==> config.mk <==
export PLATFORM = asap7
export DESIGN_NAME = trng_whitener
export DESIGN_NICKNAME = d
export VERILOG_FILES = /design/src/rtl/trng_whitener.sv
export SDC_FILE = /design/constraint.sdc
export NUM_CORES = 1
export LEC_CHECK = 0
export BUFFER_PORTS_ARGS = -buffer_cell BUFx2_ASAP7_75t_R
export CORE_MARGIN = 2.5
export CORE_UTILIZATION = 61
export CORNER = BC
export DETAILED_ROUTE_END_ITERATION = 10
export PLACE_DENSITY_LB_ADDON = 0.1
export SLEW_MARGIN = 0
export SYNTH_ARGS = -nofsm -noshare
export SYNTH_HDL_FRONTEND = slang
export SYNTH_SLANG_ARGS = --single-unit
==> constraint.sdc <==
# times in ps, capacitances in fF
create_clock -name clk -period 305 [get_ports clk]
set_clock_uncertainty 20 [all_clocks]
set_input_delay 45.75 -clock clk [delete_from_list [all_inputs] [get_ports clk]]
set_output_delay 45.75 -clock clk [all_outputs]
set_load 10 [all_outputs]
==> src/rtl/trng_whitener.sv <==
// Von Neumann debiaser for the raw random-bit source: packs debiased bits MSB-first into
// bytes, buffers them in a small valid/ready FIFO and runs a sticky repetition-count health test.
module trng_whitener #(
    parameter int DEPTH     = 4,
    parameter int REP_LIMIT = 32
) (
    input  logic                     clk,
    input  logic                     rst_n,
    input  logic                     enable,
    input  logic                     raw_bit,
    input  logic                     raw_valid,
    input  logic                     clear_fail,
    output logic [7:0]               out_data,
    output logic                     out_valid,
    input  logic                     out_ready,
    output logic [$clog2(DEPTH):0]   fifo_count,
    output logic                     overflow,
    output logic                     health_fail
);

    localparam int AW = $clog2(DEPTH);
    localparam int CW = AW + 1;
    localparam int RW = $clog2(REP_LIMIT + 1);
    localparam logic [CW-1:0] DEPTH_C = CW'(DEPTH);
    localparam logic [RW-1:0] REP_C   = RW'(REP_LIMIT);

    typedef enum logic {EMPTY, HAVE_FIRST} pair_state_t;

    pair_state_t    state, state_next;
    logic           first_bit, first_next;
    logic           emit;
    logic [2:0]     bit_cnt;
    logic [6:0]     shift;
    logic           push, push_ok, pop;
    logic [7:0]     push_data;
    logic [RW-1:0]  rep_cnt, rep_next;
    logic           last_bit;
    logic [7:0]     mem [DEPTH];
    logic [AW-1:0]  wr_ptr, rd_ptr;

    // Repetition counter: a zero count means no reference bit since reset/clear.
    always_comb begin
        rep_next = rep_cnt;
        if (rep_cnt == '0 || raw_bit != last_bit)
            rep_next = RW'(1);
        else if (rep_cnt != REP_C)
            rep_next = rep_cnt + 1'b1;
    end

    always_ff @(posedge clk or negedge rst_n) begin
        if (!rst_n) begin
            rep_cnt     <= '0;
            last_bit    <= 1'b0;
            health_fail <= 1'b0;
        end else if (clear_fail) begin
            rep_cnt     <= '0;
            health_fail <= 1'b0;
        end else if (raw_valid) begin
            rep_cnt  <= rep_next;
            last_bit <= raw_bit;
            if (rep_next == REP_C)
                health_fail <= 1'b1;
        end
    end

    always_ff @(posedge clk or negedge rst_n) begin
        if (!rst_n) begin
            state     <= EMPTY;
            first_bit <= 1'b0;
        end else begin
            state     <= state_next;
            first_bit <= first_next;
        end
    end

    always_comb begin
        state_next = state;
        first_next = first_bit;
        emit       = 1'b0;
        if (clear_fail || !enable) begin
            state_next = EMPTY;
        end else if (raw_valid && !health_fail) begin
            case (state)
                EMPTY: begin
                    first_next = raw_bit;
                    state_next = HAVE_FIRST;
                end
                HAVE_FIRST: begin
                    emit       = (raw_bit != first_bit);
                    state_next = EMPTY;
                end
                default: state_next = EMPTY;
            endcase
        end
    end

    // The emitted bit is always the first bit of the unequal pair.
    assign push      = emit && (bit_cnt == 3'd7);
    assign push_data = {shift, first_bit};

    always_ff @(posedge clk or negedge rst_n) begin
        if (!rst_n) begin
            bit_cnt <= '0;
            shift   <= '0;
        end else if (clear_fail || !enable) begin
            bit_cnt <= '0;
            shift   <= '0;
        end else if (emit) begin
            bit_cnt <= bit_cnt + 1'b1;
            shift   <= {shift[5:0], first_bit};
        end
    end

    assign out_valid = (fifo_count != '0);
    assign out_data  = out_valid ? mem[rd_ptr] : 8'h00;
    assign pop       = out_valid && out_ready;
    assign push_ok   = push && ((fifo_count != DEPTH_C) || pop);

    always_ff @(posedge clk) begin
        if (push_ok)
            mem[wr_ptr] <= push_data;
    end

    always_ff @(posedge clk or negedge rst_n) begin
        if (!rst_n) begin
            wr_ptr     <= '0;
            rd_ptr     <= '0;
            fifo_count <= '0;
            overflow   <= 1'b0;
        end else begin
            if (push_ok)
                wr_ptr <= wr_ptr + 1'b1;
            if (pop)
                rd_ptr <= rd_ptr + 1'b1;
            if (push && !push_ok)
                overflow <= 1'b1;
            case ({push_ok, pop})
                2'b10:   fifo_count <= fifo_count + 1'b1;
                2'b01:   fifo_count <= fifo_count - 1'b1;
                default: fifo_count <= fifo_count;
            endcase
        end
    end

endmodule

==> key figures, run 1 <==
Detailed routing
  • DRT Pass-1 Iters: 4
  • Vias per Instance: approximately 6.3
  • DR WL M3: between 300 and 400 um
  • WL final: a little over 700 um
  • Detailed-route via count: ~2,800
  • Top sig layer: M5
  • Remaining DRCs: 0
  • Starting DRT DRC Count: 70
  • Final ANT Viol Nets: 0
  • Routed WL per cell: approximately 1.6 um
  • DRT M2 WL: ~300 um
  • Routed wire length on M4: 57 um

Worst setup path
  • Crit end category: output port
  • WP data required: between 200 and 250 ps
  • Reg2reg setup slack: slightly above 50 ps
  • Crit path DAT: between 200 and 250 ps
  • CP Launch Type: register
  • Crit Path Class: register to output port
  • Largest fanout on the critical path: 10

Clock tree
  • Clock root buffer: BUFx2
  • Sink Count: 60
  • CTS tree: done
  • Cts bufs inserted: 9
  • Post-CTS setup buffer count: 0
  • H-tree Lvls: 3
  • Worst-skew pair later-pin latency: roughly 44 ps
  • # resized after CTS: 0
  • Worst-path clk slew: 24 ps
  • Max clock buf depth: 2
  • Cts hold-fix bufs: 3

Die
  • Die W: ~14 um
  • FP Rows: 31
  • Starting Density: 63.3%
  • Io pins: 21
  • Die area: 185 um^2
  • Core box area: between 70 and 80 um^2
  • Die height: 13.6 um

Global routing
  • Vias in the first global route: roughly 2,600
  • First-pass GRT wire length: ~1.2 mm
  • All-Layer GR Usage: roughly 5.0%
  • Gr ovfl total: 0
  • Largest net degree at the start of global routing: 34

Synthesis
  • Area contributors post-synth: DFFASRHQNx1 23%, DFFHQNx1 21%, NAND2x1 12%, OA21x2 10%, OA211x2 5.9%
  • Flops & latches, synth: 60
  • Synth cell types: 30
  • Synthesis Warnings: 1
  • Synth top area share: 23.5%
  • Cell taking the most area after synthesis: DFFASRHQNx1
  • Count leader, synth: NAND2x1
  • Syn_area_per_cell: around 0.14 um^2
  • Sequential area share after synthesis: approximately 44%
  • Ys flop type: DFFHQNx1
  • Post-synth ARST share: a little under half
  • Most frequent cells after synthesis: 61 x NAND2x1, 46 x OA21x2, 44 x INVx1
  • Area of the mapped netlist: between 40 and 50 um^2
  • Synth Instances: around 330

Layout
  • ANT cells: 0
  • Fin nets: roughly 380
  • Reg area: between 15 and 20 um^2
  • Share of cells above drive strength 1: a little under two fifths
  • Layout overhead on the synthesized area: 9.59%
  • Multi-input gate area: between 20 and 25 um^2
  • Fillcell total: about 400

Run
  • Max cap viols: 0

STA
  • Setup TNS: 0 ps
  • Min Tclk post-route: about 300 ps
  • Slew headroom: 69.4%
  • Final worst-path cycle share: 95.9%
  • Min Hold Slack: roughly 3.9 ps
  • Slew Viols, Final: 0
  • RSZ-0062 raised after global routing: no
  • F_max: between 3000 and 4000 MHz
  • Final setup vio count: 0
  • Final hold vios: 0
  • Worst-margin pin slew: 98.0 ps

Power
  • Lkg Pwr: between 30 and 40 nW
  • Maximum vdd drop: about 2.8 mV
  • Combinational Power Share: just over 7%
  • Psw: 0.135 mW
  • Part of the power in registers: about half
  • Clk pwr share: a little over two fifths
  • Pint: 0.349 mW
  • Switch share: roughly 28%
  • P per Cell Area: roughly 9800 nW/um^2

Placement
  • I/O Buffers: 20
  • DP HPWL: a little over 500 um
  • Gp weighted congestion: between 0.5 and 0.6

Min path
  • Worst min path class: primary input to asynchronous set/reset pin

Run status
  • Status: complete, no violations
worst max-delay path, cell delays in order, from the launching register on:
cell,delay [ps]
DFFASRHQNx1,66
INVx1,32
OA211x2,39
OA21x2,17
BUFx2,24
through the flow:
stage                     std cells  area, um^2  setup WS (ps)  power [mW]  util (%)
final                           442        49.5           12.4       0.484      69.3
after global routing            442        49.5           2.44       0.501      69.3
after detailed placement        423        47.8           46.7       0.291      66.9
after CTS                       442        49.5           11.6       0.487      69.3
after global placement          423        47.8           48.6       0.291      66.9
after floorplan                 358        46.3           54.1       0.283         -
power groups by stage:
stage               Clock (mW)  Combinational, mW  Sequential, mW
floorplan                    0             0.0273           0.256
global placement             0             0.0331           0.257
detailed placement           0             0.0335           0.258
CTS                      0.204             0.0344           0.248
global route             0.216             0.0366           0.248
finish                   0.202             0.0345           0.248
layout make-up:
type,count,share of cell area [%]
sequential,60,40.3
tap,62,3.65
inverter,44,3.89
clock buffer,13,2.53
multi-input combinational,203,42.3
clock inverter,3,0.442
timing repair buffer,29,4.45
tie,28,2.47
flip-flops by register name, indices dropped and copies added (netlist names):
register / flops
bit_cnt: 3
rd_ptr: 2
rep_cnt: 6
overflow: 1
mem: 32
last_bit: 1
state: 1
first_bit: 1
wr_ptr: 2
fifo_count: 3
health_fail: 1
shift: 7
kinds of logic after synthesis:
| group | after synthesis | synth area share (%) |
|---|---|---|
| XOR/XNOR | 15 | 5.36 |
| AO/OA/AOI/OAI | 82 | 19.4 |
| flip-flops | 60 | 44.2 |
| AND/OR/NAND/NOR | 106 | 21.5 |
| other | 1 | 0.0968 |
| buffers and inverters | 67 | 9.43 |
path summary, 6_finish.rpt:
check / start / to / depth (start not counted)
max in group asynchronous: rst_n / shift[0] / 2
worst max register to register: first_bit / mem[2][5] / 6
worst max-delay path: rd_ptr[0] / out_data[6] / 4
worst min-delay path: rst_n / rep_cnt[1] / 2
min in group clk: raw_bit / first_bit / 3
worst min register to register: mem[2][6] / mem[2][6] / 2
cells in the final DEF, fill, tap and decap left out:
| cell type | instances |
|---|---|
| NAND2x1 | 61 |
| OA21x2 | 46 |
| INVx1 | 44 |
| BUFx2 | 33 |
| DFFHQNx1 | 32 |
| DFFASRHQNx1 | 28 |
| TIEHIx1 | 28 |
| OA211x2 | 23 |
| XNOR2x2 | 12 |
| NOR2x1 | 9 |
| AND2x2 | 8 |
| AND4x1 | 7 |
| BUFx3 | 6 |
| OR5x1 | 5 |
| AO21x1 | 5 |
| AND3x1 | 4 |
| OR4x1 | 3 |
| AOI21x1 | 3 |
| OR3x1 | 3 |
| INVx3 | 3 |
| OR4x2 | 2 |
| AO32x1 | 2 |
| OR2x2 | 2 |
| XOR2x2 | 2 |
| OAI21x1 | 2 |
| NAND3x1 | 1 |
| XOR2x1 | 1 |
| AND4x2 | 1 |
| OAI22x1 | 1 |
| BUFx4f | 1 |
| BUFx12 | 1 |
| BUFx8 | 1 |
layer usage:
layer | GRT usage, % | vias up
M7 | 0 | -
M6 | 0 | 0
M5 | 1.62 | 0
M4 | 1.68 | 21
M3 | 9.87 | 128
M2 | 11.3 | 1478
M1 | - | 1145
Power figures use the tool's default switching activity.
==> run 2: changes to the inputs <==
--- a/config.mk
+++ b/config.mk
@@ -10,7 +10,9 @@
 export CORE_UTILIZATION = 61
 export CORNER = BC
 export DETAILED_ROUTE_END_ITERATION = 10
+export HOLD_SLACK_MARGIN = 10.0
 export PLACE_DENSITY_LB_ADDON = 0.1
+export SETUP_SLACK_MARGIN = 40.0
 export SLEW_MARGIN = 0
 export SYNTH_ARGS = -nofsm -noshare
 export SYNTH_HDL_FRONTEND = slang
==> constraint.sdc (replaced) <==
# times in ps, capacitances in fF
create_clock -name clk -period 305 [get_ports clk]
set_clock_uncertainty 20 [all_clocks]
set_input_delay 91.5 -clock clk [delete_from_list [all_inputs] [get_ports clk]]
set_output_delay 91.5 -clock clk [all_outputs]
set_load 10 [all_outputs]
==> run 2 against run 1 <==
Effect of this change:
- the flow now finishes with violations (negative setup slack)
- routed wire length up 1.9%
- power down 0.47%
- hold slack better by 22 ps
- final area up 4.9%
- clock-buffer cell count up 2
==> key figures, run 2 (synthesis gave the netlist of run 1 again) <==
Layout
  • Commonest non-fill, non-tap cell in the layout: NAND2x1
  • Fin nets: 390 (+2.1%)
  • ANT cells: 0 (unchanged)
  • Top reg by flops: mem
  • Util after Layout: 72.7% (+3.4 points)
  • Max reg flops: 32 (unchanged)
  • Share of cells above drive strength 1: 39.7% (+2.6 points)
  • Commonest non-fill, non-tap cells in the layout: 59 x NAND2x1, 46 x OA21x2, 41 x INVx1, 32 x DFFHQNx1
  • Top Registers: mem x32, shift x7, rep_cnt x6
  • Layout overhead on the synthesized area: 15.0%

Global routing
  • Gr ovfl total: 0 (unchanged)
  • GR peak layer: M2
  • M3 Use GR: 10.0% (+0.15 points)
  • All-Layer GR Usage: 5.10% (+0.067 points)
  • M2 usage: 11.2% (-0.11 points)
  • Grt M4 use: 1.70% (+0.022 points)
  • First-pass GRT wire length: 1.22 mm (+0.41%)
  • Vias in the first global route: 2,691 (+3.6%)
  • Largest net degree at the start of global routing: 34 (unchanged)

STA
  • F_max: 3270 MHz (-4.4%)
  • Final hold vios: 0 (unchanged)
  • Worst setup margin: -0.944 ps (-13.3 ps)
  • Worst-margin pin slew: 98.1 ps (+0.110 ps)
  • Final setup vio count: 2 (+2)
  • Slew headroom: 69.3% (about the same)
  • RSZ-0062 raised after global routing: yes
  • Final worst-path cycle share: 100% (+4.4 points)
  • Min Tclk post-route: 306 ps (+13.3 ps)
  • Slew Viols, Final: 0 (unchanged)

Power
  • Clk pwr share: 41.6% (about the same)
  • Lkg Pwr: 35.1 nW (+13%)
  • Combinational Power Share: 6.9% (-0.2 points)
  • Switch share: 27.3% (-0.57 points)
  • Psw: 0.132 mW (-2.5%)
  • Maximum vdd drop: 2.27 mV (-20%)
  • Part of the power in registers: 51.5% (+0.3 points)
  • P per Cell Area: 9280 nW/um^2 (-5.2%)
  • Pint: 0.350 mW (+0.31%)

Clock tree
  • Clock root buffer: BUFx2
  • CTS tree: done
  • Cts bufs inserted: 9 (unchanged)
  • Worst-path clk slew: 21 ps (-3 ps)
  • Worst-skew pair later-pin latency: 46 ps (+2 ps)
  • Cts hold-fix bufs: 0 (-3)
  • H-tree Lvls: 3 (unchanged)
  • Sink Count: 60 (unchanged)
  • Max clock buf depth: 2 (unchanged)

Die
  • Die W: 13.6 um (unchanged)
  • FP Rows: 31 (unchanged)
  • Core box area: 71.4 um^2 (unchanged)
  • Die height: 13.6 um (unchanged)
  • Io pins: 21 (unchanged)
  • Starting Density: 63.3% (unchanged)
  • Die area: 185 um^2 (unchanged)

Placement
  • I/O Buffers: 20 (unchanged)
  • Pre-CTS WS: 20.2 ps (-26.6 ps)
  • Gp weighted congestion: 0.524 (about the same)
  • DP HPWL: 500 um (-1.7%)

Detailed routing
  • Detailed-route via count: 2,886 (+4.1%)
  • Final ANT Viol Nets: 0 (unchanged)
  • Routed WL per cell: 1.63 um (+0.13%)
  • Starting DRT DRC Count: 93 (+33%)
  • DRT Pass-1 Iters: 4 (unchanged)
  • Remaining DRCs: 0 (unchanged)
  • WL final: 734 um (+1.9%)
  • Vias per Instance: 6.41 (+2.3%)

Worst setup path
  • CP max stage delay: 45 ps (-22 ps)
  • Crit end category: output port
  • Worst R2R Start: fifo_count[2]
  • CP Launch Type: register
  • Largest fanout on the critical path: 33 (+23)
  • CP Buf/Inv Count: 2 (unchanged)
  • CP max-delay cell: DFFASRHQNx1
  • Top Family by Delay on Critical Path: flip-flops
  • Critical R2R Capture: fifo_count[0]
  • Worst Setup SP: rd_ptr[1]
  • Crit path DAT: 194 ps (-32 ps)
  • Reg2reg setup slack: 66 ps (+15 ps)
  • R2R depth: 8 (+2)
  • CP Cell Sequence: BUFx10 -> NAND2x1 -> OA211x2 -> OA21x2 -> BUFx4f
  • WP data required: 194 ps (-46 ps)
  • Crit Path Class: register to output port

Run status
  • Failing checks: negative setup slack
  • Status: finished with violations

Min path
  • Hold_sp: mem[2][4]
  • Worst min path class: register to register
  • Hold path endpoint: mem[2][4]
  • Hold path depth: 2

Run
  • Max cap viols: 0 (unchanged)
run 2: cell type report:
class                   instances  area, um^2
clock buffers                  15        1.39
clock inverters                 1      0.0729
fillers                       369        19.5
inverters                      44        2.01
multi-input cells             204        21.3
flip-flops and latches         60        19.9
well taps                      62        1.81
tie cells                      28        1.22
repair buffers                 36        4.17
run 2: worst min-delay path: stages, from the launching register on:
cell,delay (ps)
DFFHQNx1,41
NAND2x1,7
OA21x2,11
run 2: per-stage QoR:
stage,std cells,hold WS (ps),setup TNS [ps],instance area [um^2],power [mW]
CTS,449,25.6,0,51.1,0.484
global route,450,26.8,-21.5,51.9,0.495
floorplan,358,23.8,0,46.9,0.283
finish,450,25.6,-1.16,51.9,0.482
detailed placement,426,25.0,0,48.5,0.291
global placement,426,25.1,0,48.5,0.291
run 2: worst max-delay path by stage:
stage | cells past startpoint | to
floorplan | 8 | mem[1][5]
global placement | 7 | fifo_count[2]
detailed placement | 7 | mem[2][7]
CTS | 5 | out_data[6]
global route | 5 | out_data[6]
finish | 5 | out_data[6]
run 2: timing repair:
action / CTS / global route
setup endpoints to repair: 10 / 12
cloned: 1 / 0
pin swaps: 1 / 0
resized for setup: 16 / 28
hold endpoints to repair: 0 / 0
setup buffers: 6 / 1
run 2: routing by layer:
| layer | up-vias | share of wire, % | wire length (um) |
|---|---|---|---|
| M1 | 1162 | - | - |
| M2 | 1561 | 40 | 290 |
| M3 | 140 | 48 | 354 |
| M4 | 23 | 9.5 | 70 |
| M5 | 0 | 2.6 | 19 |
| M6 | 0 | 0 | 0 |
| M7 | - | 0 | 0 |
run 2: power groups by stage:
stage	clock network, mW	registers (mW)	logic [mW]
4_1_cts	0.202	0.248	0.0333
3_5_place_dp	0	0.258	0.0332
2_1_floorplan	0	0.256	0.0273
6_report	0.201	0.248	0.0333
5_1_grt	0.212	0.248	0.0352
3_3_place_gp	0	0.257	0.0332
==> run 3: changes to the inputs <==
--- a/config.mk
+++ b/config.mk
@@ -5,10 +5,11 @@
 export SDC_FILE = /design/constraint.sdc
 export NUM_CORES = 1
 export LEC_CHECK = 0
-export BUFFER_PORTS_ARGS = -buffer_cell BUFx2_ASAP7_75t_R
+export BUFFER_PORTS_ARGS = -buffer_cell BUFx4_ASAP7_75t_R
 export CORE_MARGIN = 2.5
 export CORE_UTILIZATION = 61
 export CORNER = BC
+export CTS_CLUSTER_SIZE = 24
 export DETAILED_ROUTE_END_ITERATION = 10
 export HOLD_SLACK_MARGIN = 10.0
 export PLACE_DENSITY_LB_ADDON = 0.1
==> run 3 against run 2 <==
Effect of this change:
- the flow now finishes without violations
- hold slack about the same
- clock-buffer cell count unchanged
- setup slack improved by 2.0 ps
- global-route usage increased by 0.14 points
- sequential power about the same
==> key figures, run 3 (synthesis gave the netlist of run 1 again) <==
Run status
  • Status: complete, no violations

Die
  • FP Rows: 31 (unchanged)
  • Die area: 185 um^2 (unchanged)
  • Io pins: 21 (unchanged)
  • Die height: 13.6 um (unchanged)
  • Die W: 13.6 um (unchanged)
  • Core box area: 71.4 um^2 (unchanged)
  • Starting Density: 63.3% (unchanged)

Worst setup path
  • CP endpoint: out_data[1]
  • Reg2reg setup slack: 67 ps (about the same)
  • Crit Path Class: register to output port
  • WP data required: 194 ps (about the same)
  • Critical R2R Capture: fifo_count[2]
  • Crit path DAT: 192 ps (-2 ps)
  • R2R depth: 6 (-2)
  • Crit end category: output port
  • CP Launch Type: register
  • Worst R2R Start: first_bit
  • Worst Setup SP: rd_ptr[1]
  • Largest fanout on the critical path: 8 (-76%)

Power
  • Power, Total: 0.464 mW (-3.7%)
  • Clk pwr share: 39.2% (-2.4 points)
  • Combinational Power Share: 7.4% (+0.5 points)
  • Maximum vdd drop: 2.61 mV (+15%)
  • Lkg Pwr: 36.5 nW (+4.2%)
  • Psw: 0.131 mW (-0.59%)
  • Pint: 0.334 mW (-4.8%)
  • Part of the power in registers: 53.4% (+1.9 points)
  • P per Cell Area: 8780 nW/um^2 (-5.3%)
  • Switch share: 28.2% (+0.87 points)

Layout
  • Share of cells above drive strength 1: 40.2% (+0.51 points)
  • Top reg by flops: mem
  • Fin nets: 395 (+1.3%)
  • ANT cells: 0 (unchanged)
  • Commonest non-fill, non-tap cells in the layout: 59 x NAND2x1, 46 x OA21x2, 43 x INVx1, 32 x DFFHQNx1
  • Util after Layout: 74.0% (+1.3 points)
  • Layout overhead on the synthesized area: 17.0%
  • Max reg flops: 32 (unchanged)
  • Top Registers: mem x32, shift x7, rep_cnt x6
  • Commonest non-fill, non-tap cell in the layout: NAND2x1
  • Design Area, Final: 52.9 um^2 (+1.8%)

Detailed routing
  • Detailed-route via count: 2,926 (+1.4%)
  • DRT Pass-1 Iters: 4 (unchanged)
  • Starting DRT DRC Count: 98 (+5.4%)
  • WL final: 762 um (+3.8%)
  • Routed WL per cell: 1.67 um (+2.7%)
  • Final ANT Viol Nets: 0 (unchanged)
  • Remaining DRCs: 0 (unchanged)
  • Vias per Instance: 6.43 (+0.27%)

Clock tree
  • Worst-skew pair later-pin latency: 44 ps (about the same)
  • H-tree Lvls: 3 (unchanged)
  • Sink Count: 60 (unchanged)
  • Cts hold-fix bufs: 0 (unchanged)
  • Cts bufs inserted: 9 (unchanged)
  • Max clock buf depth: 2 (unchanged)
  • CTS tree: done
  • Worst-path clk slew: 24 ps (+3 ps)
  • Clock root buffer: BUFx2

STA
  • Final worst-path cycle share: 99.7% (-0.64 points)
  • Setup TNS: 0 ps (+1.16 ps)
  • Worst-margin pin slew: 56.1 ps (-42.0 ps)
  • RSZ-0062 raised after global routing: yes
  • Slew headroom: 82.5% (+13 points)
  • F_max: 3290 MHz (+0.64%)
  • Final setup vio count: 0 (-2)
  • Final hold vios: 0 (unchanged)
  • Min Tclk post-route: 304 ps (-1.96 ps)
  • Worst setup margin: 1.01 ps (+1.96 ps)
  • Slew Viols, Final: 0 (unchanged)

Placement
  • Gp weighted congestion: 0.545 (+4.0%)
  • I/O Buffers: 20 (unchanged)
  • DP HPWL: 500 um (about the same)
  • Placed Area: 49.1 um^2 (+1.4%)
  • Pre-CTS WS: 18.4 ps (-1.74 ps)

Global routing
  • Largest net degree at the start of global routing: 29 (-15%)
  • Gr ovfl total: 0 (unchanged)
  • Vias in the first global route: 2,716 (+0.93%)
  • All-Layer GR Usage: 5.24% (+0.14 points)
  • First-pass GRT wire length: 1.26 mm (+3.4%)

Run
  • Max cap viols: 0 (unchanged)

Min path
  • Worst min path class: register to register
  • Hold path depth: 2 (unchanged)
[run 3: power groups by stage]
stage          clock [mW]  sequential (mW)  combinational [mW]
2_1_floorplan           0            0.256              0.0273
3_3_place_gp            0            0.257              0.0342
3_5_place_dp            0            0.257              0.0343
4_1_cts             0.184            0.248              0.0344
5_1_grt             0.194            0.248              0.0363
6_report            0.182            0.248              0.0343
[run 3: routing by layer]
layer	vias to the layer above	track usage [%]	routed length (um)
M5	0	1.64	13
M2	1605	11.8	308
M6	0	0	0
M3	131	10.3	376
M1	1171	-	-
M4	19	1.66	63
M7	-	0	0
[run 3: worst min-delay path by stage]
| stage | from | endpoint | slack, ps |
|---|---|---|---|
| 2_1_floorplan | mem[2][5] | mem[2][5] | 24 |
| 3_3_place_gp | mem[3][3] | mem[3][3] | 25 |
| 3_5_place_dp | mem[3][3] | mem[3][3] | 25 |
| 4_1_cts | mem[3][3] | mem[3][3] | 25 |
| 5_1_grt | mem[3][3] | mem[3][3] | 27 |
| 6_report | mem[3][3] | mem[3][3] | 26 |
[run 3: final cells by class]
class | instances | area [um^2]
sequential | 60 | 19.9
inverter | 44 | 1.95
multi-input combinational | 204 | 21.5
timing repair buffer | 41 | 5.18
clock buffer | 15 | 1.22
clock inverter | 1 | 0.0729
tie | 28 | 1.22
tap | 62 | 1.81
fill | 406 | 18.5
[run 3: what timing repair did]
| action | 4_1_cts | 5_1_grt |
|---|---|---|
| cloned | 4 | 0 |
| endpoints found under the setup margin | 10 | 11 |
| gates resized for setup | 31 | 4 |
| setup buffers | 5 | 3 |
| pin swaps | 10 | 4 |
[run 3: per-stage QoR]
| step | hold slack, ps | cells |
|---|---|---|
| 3_5_place_dp | 25.0 | 427 |
| 6_report | 25.6 | 455 |
| 4_1_cts | 25.5 | 452 |
| 5_1_grt | 27.2 | 455 |
| 3_3_place_gp | 25.1 | 427 |
| 2_1_floorplan | 23.8 | 358 |
[run 3: worst max-delay path, stage by stage, from the launching register on]
cell and delay, ps:
DFFASRHQNx1 45, BUFx6f 18, BUFx12f 15, NAND2x1 6
OA211x2 25, OA21x2 18, BUFx6f 16
